[config.mk]
export PLATFORM = ihp-sg13g2
export DESIGN_NAME = pipe_skid_reg
export DESIGN_NICKNAME = d
export VERILOG_FILES = /design/src/rtl/pipe_skid_reg.sv
export SDC_FILE = /design/constraint.sdc
export NUM_CORES = 1
export LEC_CHECK = 0
export BUFFER_PORTS_ARGS = -buffer_cell sg13g2_buf_2
export CAP_MARGIN = 40
export CORE_MARGIN = 20
export CORE_UTILIZATION = 45
export CTS_CLUSTER_SIZE = 7
export DETAILED_ROUTE_END_ITERATION = 12
export PLACE_DENSITY_LB_ADDON = 0.3
export SLEW_MARGIN = 20
export SYNTH_ARGS = -nofsm -noshare
export SYNTH_HDL_FRONTEND = slang
export SYNTH_SLANG_ARGS = --single-unit
[constraint.sdc]
create_clock -name clk -period 2.6 [get_ports clk]
set_input_delay 0.13 -clock clk [delete_from_list [all_inputs] [get_ports clk]]
set_output_delay 0.13 -clock clk [all_outputs]
set_load 0.1 [all_outputs]
[src/rtl/pipe_skid_reg.sv]
// Elastic pipeline register with a 2-entry skid buffer.
// The downstream stage always reads out_data straight from the main register.
// in_ready depends only on the registered state, so backpressure never forms
// a combinational path from out_ready back to the upstream stage.
// Handshake: a transfer happens on a rising edge where valid and ready are
// both high. A producer holds its data stable while valid is high and ready
// is low.
module pipe_skid_reg #(
    parameter int              DATA_W   = 64,
    parameter logic [DATA_W-1:0] NOP_DATA = '0,
    parameter int              CNT_W    = 16
) (
    input  logic              clk,
    input  logic              rst,
    input  logic              flush,
    input  logic              in_valid,
    output logic              in_ready,
    input  logic [DATA_W-1:0] in_data,
    output logic              out_valid,
    input  logic              out_ready,
    output logic [DATA_W-1:0] out_data,
    output logic [1:0]        occupancy,
    output logic [CNT_W-1:0]  bubble_cnt,
    input  logic              cnt_clr
);

    // The encoding equals the number of held entries, so the state doubles
    // as the occupancy output.
    typedef enum logic [1:0] {
        S_EMPTY = 2'd0,
        S_ONE   = 2'd1,
        S_TWO   = 2'd2
    } state_t;

    localparam logic [CNT_W-1:0] CNT_MAX = {CNT_W{1'b1}};

    state_t            state_q, state_d;
    logic [DATA_W-1:0] main_q, main_d;
    logic [DATA_W-1:0] skid_q, skid_d;
    logic [CNT_W-1:0]  cnt_q;
    logic              in_fire;
    logic              out_fire;
    logic              starved;

    assign in_ready   = (state_q != S_TWO);
    assign out_valid  = (state_q != S_EMPTY);
    assign out_data   = main_q;
    assign occupancy  = state_q;
    assign bubble_cnt = cnt_q;

    assign in_fire  = in_valid & in_ready & ~flush;
    assign out_fire = out_valid & out_ready;
    assign starved  = out_ready & ~out_valid & ~flush;

    // State and payload registers; reset drops every entry at once.
    always_ff @(posedge clk or negedge rst) begin
        if (!rst) begin
            state_q <= S_EMPTY;
            main_q  <= NOP_DATA;
            skid_q  <= NOP_DATA;
        end else begin
            state_q <= state_d;
            main_q  <= main_d;
            skid_q  <= skid_d;
        end
    end

    // Next state and payload moves; flush wins over any transfer.
    always_comb begin
        state_d = state_q;
        main_d  = main_q;
        skid_d  = skid_q;
        if (flush) begin
            state_d = S_EMPTY;
            main_d  = NOP_DATA;
            skid_d  = NOP_DATA;
        end else begin
            case (state_q)
                S_EMPTY: begin
                    if (in_fire) begin
                        main_d  = in_data;
                        state_d = S_ONE;
                    end
                end
                S_ONE: begin
                    if (in_fire && out_fire) begin
                        main_d = in_data;
                    end else if (in_fire) begin
                        skid_d  = in_data;
                        state_d = S_TWO;
                    end else if (out_fire) begin
                        main_d  = NOP_DATA;
                        state_d = S_EMPTY;
                    end
                end
                S_TWO: begin
                    if (out_fire) begin
                        main_d  = skid_q;
                        skid_d  = NOP_DATA;
                        state_d = S_ONE;
                    end
                end
                default: begin
                    state_d = S_EMPTY;
                    main_d  = NOP_DATA;
                    skid_d  = NOP_DATA;
                end
            endcase
        end
    end

    // Saturating count of cycles where the consumer was ready but starved.
    always_ff @(posedge clk or negedge rst) begin
        if (!rst) begin
            cnt_q <= '0;
        end else if (cnt_clr) begin
            cnt_q <= '0;
        end else if (starved && (cnt_q != CNT_MAX)) begin
            cnt_q <= cnt_q + 1'b1;
        end
    end

endmodule

==> results of run 1 <==
==> state kept, by name, indices dropped and copies added, names as in the netlist <==
signal	flops
skid_q	64
out_data	64
bubble_cnt	16
occupancy	2
==> critical path, stage by stage, from the launching register on <==
cell	delay (ps)
dfrbpq_1	260
mux2_1	210
nand2b_1	90
a21oi_1	140
buf_1	230
buf_2	200
buf_1	230
mux2_1	210
==> final timing paths <==
kind / startpoint / to
setup / recovery: occupancy[1] / out_data[40]
hold / removal: in_data[31] / skid_q[31]
setup reg to reg: occupancy[1] / out_data[40]
hold reg to reg: bubble_cnt[6] / bubble_cnt[6]
max in group asynchronous: rst / bubble_cnt[1]
min in group asynchronous: rst / skid_q[4]
==> layer usage <==
metal	routed length, um	share of wire
Metal3	12800	0.46
Metal2	14500	0.52
Metal5	0	0
Metal4	568	0.020
==> cell families (layout without fill, tap and decap cells) <==
group / after synthesis / after routing / synth area share
compound gates: 88 / 88 / 0.0602
mux: 134 / 134 / 0.180
buf+inv: 71 / 327 / 0.0463
simple gates: 255 / 255 / 0.184
flops: 146 / 146 / 0.529
==> metrics by stage <==
stage	util	power, mW	hold WS, ps	area, um2
3_3_place_gp	0.513	4.14	291	15100
3_5_place_dp	0.513	4.15	300	15100
6_report	0.568	6.76	47.7	16700
5_1_grt	0.568	6.96	22.5	16700
4_1_cts	0.568	6.80	18.4	16700
2_1_floorplan	-	3.92	227	13500
==> area by class of cell <==
| class | count | area [um2] | share of cell area |
|---|---|---|---|
| flip-flops and latches | 146 | 7150 | 0.428 |
| multi-input cells | 477 | 5730 | 0.343 |
| repair buffers | 251 | 2150 | 0.129 |
| clock buffers | 49 | 1500 | 0.0901 |
| clock inverters | 14 | 76.2 | 0.00456 |
| inverters | 13 | 76.2 | 0.00456 |
==> cell usage in the layout (no fill, tap or decap), types with 2 or more instances in the layout <==
| cell type | n |
|---|---|
| a21o_1 | 2 |
| a21oi_1 | 13 |
| and4_1 | 6 |
| buf_1 | 83 |
| buf_16 | 16 |
| buf_2 | 164 |
| buf_8 | 33 |
| dfrbpq_1 | 146 |
| dlygate4sd3_1 | 3 |
| inv_1 | 26 |
| mux2_1 | 134 |
| nand2_1 | 4 |
| nand2b_1 | 66 |
| nand3_1 | 7 |
| nand3b_1 | 64 |
| nand4_1 | 3 |
| nor2_1 | 77 |
| nor2b_1 | 7 |
| nor2b_2 | 2 |
| nor3_1 | 6 |
| nor4_1 | 6 |
| o21ai_1 | 71 |
==> report_power, final <==
group          switching [mW]  internal, mW
logic                   0.564         0.280
registers              0.0526          3.23
clock network           0.796          1.84
total                    1.41          5.34
==> what timing repair did <==
| item | in CTS | in global routing |
|---|---|---|
| hold buffers | 3 | 0 |
| hold endpoints to repair | 7 | 0 |
| setup endpoints to repair | 0 | 0 |
| resized for setup | 0 | 0 |
==> impl_metrics.toml, run 1 <==
[synthesis]
netlist_area_um2 = 13500
synthFlopType = "dfrbpq_1"
synth_top_cell_area_share = 0.529
syn_avg_cell_area_um2 = 19.5
synth_seq_cells = 146
netlist_instances = 694
yosys-top-cells-area = "dfrbpq_1 (53%), mux2_1 (18%), nand3b_1 (6.0%), o21ai_1 (4.8%), nand2b_1 (4.4%)"
synth_commonest_cells = "dfrbpq_1 (146), mux2_1 (134), nor2_1 (77), o21ai_1 (71), nand2b_1 (66)"
yosysMostFrequentCell = "dfrbpq_1"
yosysWarnings = 1
seq_area_frac_synth = 0.529
syn-num-nets = 764
synth_area_leader_cell = "dfrbpq_1"
yosysUniqueCellTypes = 31

[global_routing]
metal3_usage = 0.134
grt_util_metal4 = 0.00402
grt_pass1_wl_mm = 42.9
overflow = 0
grt_most_used_layer = "Metal2"
use_metal2 = 0.195
first_global_vias = 6273
grt_max_degree = 17
antenna_found_initial = 0
grt_usage = 0.0816

[floorplanning]
initial_core_util = 0.460
ios = 154
n_tap_cell = 0
dieHeight_um = 213
num_rows = 45
fp.dieW_um = 213
fp.coreArea_um2 = 29400
fp.dieArea_um2 = 45500

[clock_network]
cts_max_path_buffers = 3
cts_htree_levels = 5
cts_tree = "built"
cts_setup_buffers = 0
cts_sinks = 146
cts_made_buffers = 49
clk_pin_slew_ps = 30
clock_latency_ps = 370
cts-root-buf = "buf_8"

[power]
leakage_nw = 914
power-per-cell-area_nw_per_um2 = 405
peakVddDrop_uv = 3500

[flow_run]
maxCapViolations = 0

[sta]
hold_viol_final = 0
post-route-period-util = 0.652
layout_setup_ws_ps = 905
worstMarginPinSlew_ps = 458
period_needed_ps = 1690
max_freq_ghz = 0.590
slew_viol_final = 0
finalSetupViolCount = 0
relSlewSlack = 0.817
rsz0062_at_grt = "false"
fin_skew_ps = 6.06
drv_fanout = 1
tns_ps = 0

[layout]
nFillCells = 1535
stdcell_count = 950
drive_gt1_frac = 0.233
areaGrowthSynthToFinish_pct = 23.6
antenna_cells = 0
final_nets = 1008

[critical_path]
worst-r2r-cell-count = 7
start_kind = "flop"
required_ps = 2850
critPathCaptureType = "flop"
crit_type = "reg2reg"
worstPathMaxFanout = 8
r2r_slack_ps = 910
critPathArrivalTime_ps = 1940

[place]
dp_hpwl_mm = 21.9
dp.cells = 884
portBuffers = 153
gp_congestion = 0.520
place_ws_ps = 888

[worst_hold_path]
hold_depth = 4
hp-class = "in2reg"

[routing]
avgRoutedWirePerCell_um = 29.3
viasPerCell = 6.08
num_vias = 5780
ant_nets = 0
drtIter0Drc = 283
drt-total-wl_mm = 27.8
firstDrtPassIters = 5
drc = 0

[status]
outcome = "finished with violations"
violations = "max-fanout violations"
No activity file was read; power rests on OpenSTA's default activity.
==> inputs of run 2 (changes only) <==
==> constraint.sdc (replaced) <==
create_clock -name clk -period 1.4 [get_ports clk]
set_input_delay 0.07 -clock clk [delete_from_list [all_inputs] [get_ports clk]]
set_output_delay 0.07 -clock clk [all_outputs]
set_load 0.1 [all_outputs]
==> impl_metrics.toml, run 2 (synthesis gave the netlist of run 1 again) <==
[floorplanning]
num_rows = 45
dieHeight_um = 213
fp.dieArea_um2 = 45500
n_tap_cell = 0
fp.dieW_um = 213
ios = 154
initial_core_util = 0.460
fp.coreArea_um2 = 29400

[routing]
num_vias = 6192
drtIter0Drc = 269
drc = 0
drt-total-wl_mm = 29.6
avgRoutedWirePerCell_um = 28.5
ant_nets = 0
firstDrtPassIters = 5
viasPerCell = 5.98

[sta]
drv_fanout = 1
finalSetupViolCount = 0
worstMarginPinSlew_ps = 314
fin_skew_ps = 5.58
slew_viol_final = 0
max_freq_ghz = 0.763
hold_viol_final = 0
relSlewSlack = 0.875
rsz0062_at_grt = "false"
period_needed_ps = 1310
post-route-period-util = 0.936
holdWs_ps = 25.9

[layout]
final_cell_mix = "buf_2 (172), dfrbpq_1 (141), mux2_1 (134)"
final_nets = 1094
antenna_cells = 0
areaGrowthSynthToFinish_pct = 34.5
final_area_um2 = 18200
final_common_cell = "buf_2"
drive_gt1_frac = 0.241

[critical_path]
slowest_delay_ps = 270
r2r_slack_ps = 90
start_kind = "flop"
path_cells = "nor2b_1 > buf_2 > buf_1 > nand3b_1 > o21ai_1 > mux2_1"
worst-r2r-cell-count = 6
slowest_stage = "nor2b_1"
critPathCaptureType = "flop"
crit_type = "reg2reg"
r2r_start = "occupancy[1]"
critPathArrivalTime_ps = 1560
worstPathMaxFanout = 8
r2r_end = "out_data[24]"
required_ps = 1650

[global_routing]
grt_usage = 0.0873
grt_pass1_wl_mm = 46.2
antenna_found_initial = 0
first_global_vias = 6798
overflow = 0
grt_max_degree = 17

[place]
place_area_um2 = 15500
dp_hpwl_mm = 22.0
gp_congestion = 0.541
portBuffers = 153

[power]
fin_total_pwr_mw = 12.8
peakVddDrop_uv = 11800
leakage_nw = 862
power-per-cell-area_nw_per_um2 = 702

[worst_hold_path]
holdPathEnd = "skid_q[55]"
hp-class = "in2reg"
min_from = "in_data[55]"
hold_depth = 4

[clock_network]
cts_setup_buffers = 0
cts_tree = "built"
clk_pin_slew_ps = 20
cts_max_path_buffers = 3
cts_htree_levels = 5
cts-root-buf = "buf_8"
cts_made_buffers = 49
clock_latency_ps = 370
cts_sinks = 146

[status]
violations = "max-fanout violations"
outcome = "finished with violations"

[flow_run]
maxCapViolations = 0
run 2: cell type report:
cell class / count / area, um2
timing repair buffer: 337 / 3620
clock buffer: 49 / 1500
fill: 1426 / 11200
sequential: 146 / 7160
clock inverter: 14 / 76.2
inverter: 13 / 76.2
multi-input combinational: 477 / 5730
run 2: how the worst max path moves through the flow:
stage / startpoint / cells past startpoint / end / slack, ps
CTS: occupancy[1] / 6 / out_data[34] / 70
detailed placement: flush / 8 / out_data[37] / 50
finish: occupancy[1] / 6 / out_data[24] / 90
global route: occupancy[0] / 8 / out_data[12] / 0.7
floorplan: bubble_cnt[1] / 4 / bubble_cnt[7] / -30
global placement: occupancy[1] / 6 / out_data[30] / 90
run 2: where the power goes:
part,total (mW),internal (mW),switching [mW]
Sequential,6.09,5.99,0.101
Combinational,1.76,0.674,1.09
Clock,4.90,3.41,1.48
Total,12.8,10.1,2.67
run 2: metrics by stage:
stage | TNS (ps) | utilization | instances | setup slack (ps)
2_1_floorplan | -27.1 | - | 694 | -27.1
3_3_place_gp | 0 | 0.527 | 904 | 88.6
3_5_place_dp | 0 | 0.528 | 907 | 52.3
4_1_cts | 0 | 0.618 | 1036 | 72.5
5_1_grt | 0 | 0.618 | 1036 | 0.698
6_report | 0 | 0.618 | 1036 | 89.8
run 2: worst max-delay path, delay by kind of cell, from the launching register on:
kind	cells	cell delay, ps
and+or+nand+nor	2	400
buffers and inverters	2	400
AOI/OAI and AO/OA	1	60
DFF	1	220
muxes	1	110
run 2: timing repair:
item | 4_1_cts | 5_1_grt
hold buffers | 66 | 0
endpoints found under the setup margin | 0 | 9
endpoints found under the hold margin | 96 | 0
gates resized for setup | 0 | 2
run 2: routing by layer:
layer	GRT usage	vias to the layer above	routed length, um
Metal5	0	-	0
Metal2	0.216	2868	15700
Metal1	-	3194	-
Metal4	0.00137	0	640
Metal3	0.140	130	13200
==> inputs of run 3 (changes only) <==
--- a/config.mk
+++ b/config.mk
@@ -7,12 +7,13 @@
 export LEC_CHECK = 0
 export BUFFER_PORTS_ARGS = -buffer_cell sg13g2_buf_2
 export CAP_MARGIN = 40
+export CELL_PAD_IN_SITES_DETAIL_PLACEMENT = 1
+export CELL_PAD_IN_SITES_GLOBAL_PLACEMENT = 1
 export CORE_MARGIN = 20
-export CORE_UTILIZATION = 45
+export CORE_UTILIZATION = 41
 export CTS_CLUSTER_SIZE = 7
 export DETAILED_ROUTE_END_ITERATION = 12
 export PLACE_DENSITY_LB_ADDON = 0.3
-export SLEW_MARGIN = 20
 export SYNTH_ARGS = -nofsm -noshare
 export SYNTH_HDL_FRONTEND = slang
 export SYNTH_SLANG_ARGS = --single-unit
==> impl_metrics.toml, run 3 (synthesis gave the netlist of run 1 again) <==
[status]
outcome = "finished with violations"
violations = "max-fanout violations"

[critical_path]
r2r_start = "occupancy[0]"
start_kind = "flop"
worstPathMaxFanout = 8
path_cells = "inv_1 > o21ai_1 > buf_8 > buf_8 > buf_1 > o21ai_1 > mux2_1"
r2r_end = "out_data[20]"
critPathArrivalTime_ps = 1600
crit_type = "reg2reg"
startpoint = "occupancy[0]"
slowest_stage = "dfrbpq_2"
slowest_delay_ps = 230
r2r_slack_ps = 60
required_ps = 1650
worst-r2r-cell-count = 7
critPathCaptureType = "flop"

[worst_hold_path]
holdPathEnd = "skid_q[3]"
hold_depth = 4
hp-class = "in2reg"
min_from = "in_data[3]"

[floorplanning]
fp.dieArea_um2 = 49100
fp.coreArea_um2 = 32100
dieHeight_um = 222
ios = 154
n_tap_cell = 0
num_rows = 47
fp.dieW_um = 222
initial_core_util = 0.420

[routing]
drtIter0Drc = 189
avgRoutedWirePerCell_um = 30.8
firstDrtPassIters = 4
viasPerCell = 5.96
drc = 0
ant_nets = 0
num_vias = 6154
route.metal3.wl_mm = 13.4
drt-total-wl_mm = 31.8
metal2Wirelength_mm = 17.8
route.metal4.wl_um = 572

[clock_network]
clock_latency_ps = 380
cts_max_path_buffers = 3
cts-root-buf = "buf_8"
clk_pin_slew_ps = 30
cts_htree_levels = 5
cts_made_buffers = 49
cts_sinks = 146
cts_tree = "built"

[power]
fin_total_pwr_mw = 12.7
pwr-share-clk = 0.386
leakage_nw = 936
power-per-cell-area_nw_per_um2 = 710
p_comb_frac = 0.136
peakVddDrop_uv = 8680
p_int_mw = 10.0
seqPwrFrac = 0.478
swShare = 0.211
switchingPower_mw = 2.69

[sta]
finalSetupViolCount = 0
max_freq_ghz = 0.744
slew_viol_final = 0
fin_skew_ps = 13.3
worstMarginPinSlew_ps = 281
period_needed_ps = 1340
hold_viol_final = 0
relSlewSlack = 0.888
post-route-period-util = 0.961
drv_fanout = 1
rsz0062_at_grt = "false"

[flow_run]
maxCapViolations = 0

[layout]
nFillCells = 1999
areaGrowthSynthToFinish_pct = 32.9
drive_gt1_frac = 0.232
utilization = 0.559
final_common_cell = "buf_2"
final_cell_mix = "buf_2 (166), dfrbpq_1 (141), mux2_1 (134)"
antenna_cells = 0
final_area_um2 = 18000
final_nets = 1090

[global_routing]
grt_pass1_wl_mm = 48.4
grt_usage = 0.0858
grt_max_degree = 17
first_global_vias = 6878
antenna_found_initial = 0
overflow = 0

[place]
dp_hpwl_mm = 23.7
portBuffers = 153
place_area_um2 = 15300
gp_congestion = 0.542
## run 3: what timing repair did
| action | in CTS | in global routing |
|---|---|---|
| endpoints found under the hold margin | 80 | 3 |
| endpoints found under the setup margin | 1 | 7 |
| gates cloned | 0 | 0 |
| pin swaps | 0 | 1 |
| gates resized for setup | 3 | 3 |
| hold buffers | 58 | 2 |
| setup buffers | 0 | 4 |
## run 3: power groups by stage
stage / clock, mW / combinational (mW) / sequential (mW)
6_report: 4.91 / 1.73 / 6.10
5_1_grt: 5.17 / 1.83 / 6.12
4_1_cts: 4.95 / 1.74 / 6.10
3_5_place_dp: 0 / 1.63 / 6.14
3_3_place_gp: 0 / 1.60 / 6.13
2_1_floorplan: 0 / 0.574 / 6.71
## run 3: layout make-up
class	count	area [um2]	area share
clock inverters	14	76.2	0.00424
clock buffers	49	1500	0.0838
repair buffers	333	3410	0.190
inverters	13	76.2	0.00424
flip-flops and latches	146	7160	0.399
multi-input cells	477	5740	0.319
## run 3: routing by layer
| metal | track usage | share of wire |
|---|---|---|
| Metal5 | 0 | 0 |
| Metal3 | 0.129 | 0.42 |
| Metal4 | 0.000995 | 0.018 |
| Metal2 | 0.224 | 0.56 |
## run 3: worst max path at each step
stage / endpoint / slack, ps
after CTS: in_ready / 40
after detailed placement: out_data[49] / 90
after global routing: bubble_cnt[14] / 10
final: out_data[20] / 60
after global placement: out_data[49] / 150
after floorplan: bubble_cnt[7] / -30
## run 3: through the flow
stage	worst slack [ps]	TNS (ps)	cells	hold WS, ps
after floorplan	-27.1	-27.1	694	167
after CTS	43.2	0	1026	1.03
after global routing	13.4	0	1032	0.900
final	55.0	0	1032	17.5
after global placement	155	0	905	249
after detailed placement	93.4	0	905	247
## run 3: worst max-delay path: cells and delay by family, from the launching register on
family,cells,cell delay [ps]
buffers and inverters,4,500
flip-flops,1,230
multiplexers,1,160
AO/OA/AOI/OAI,2,340
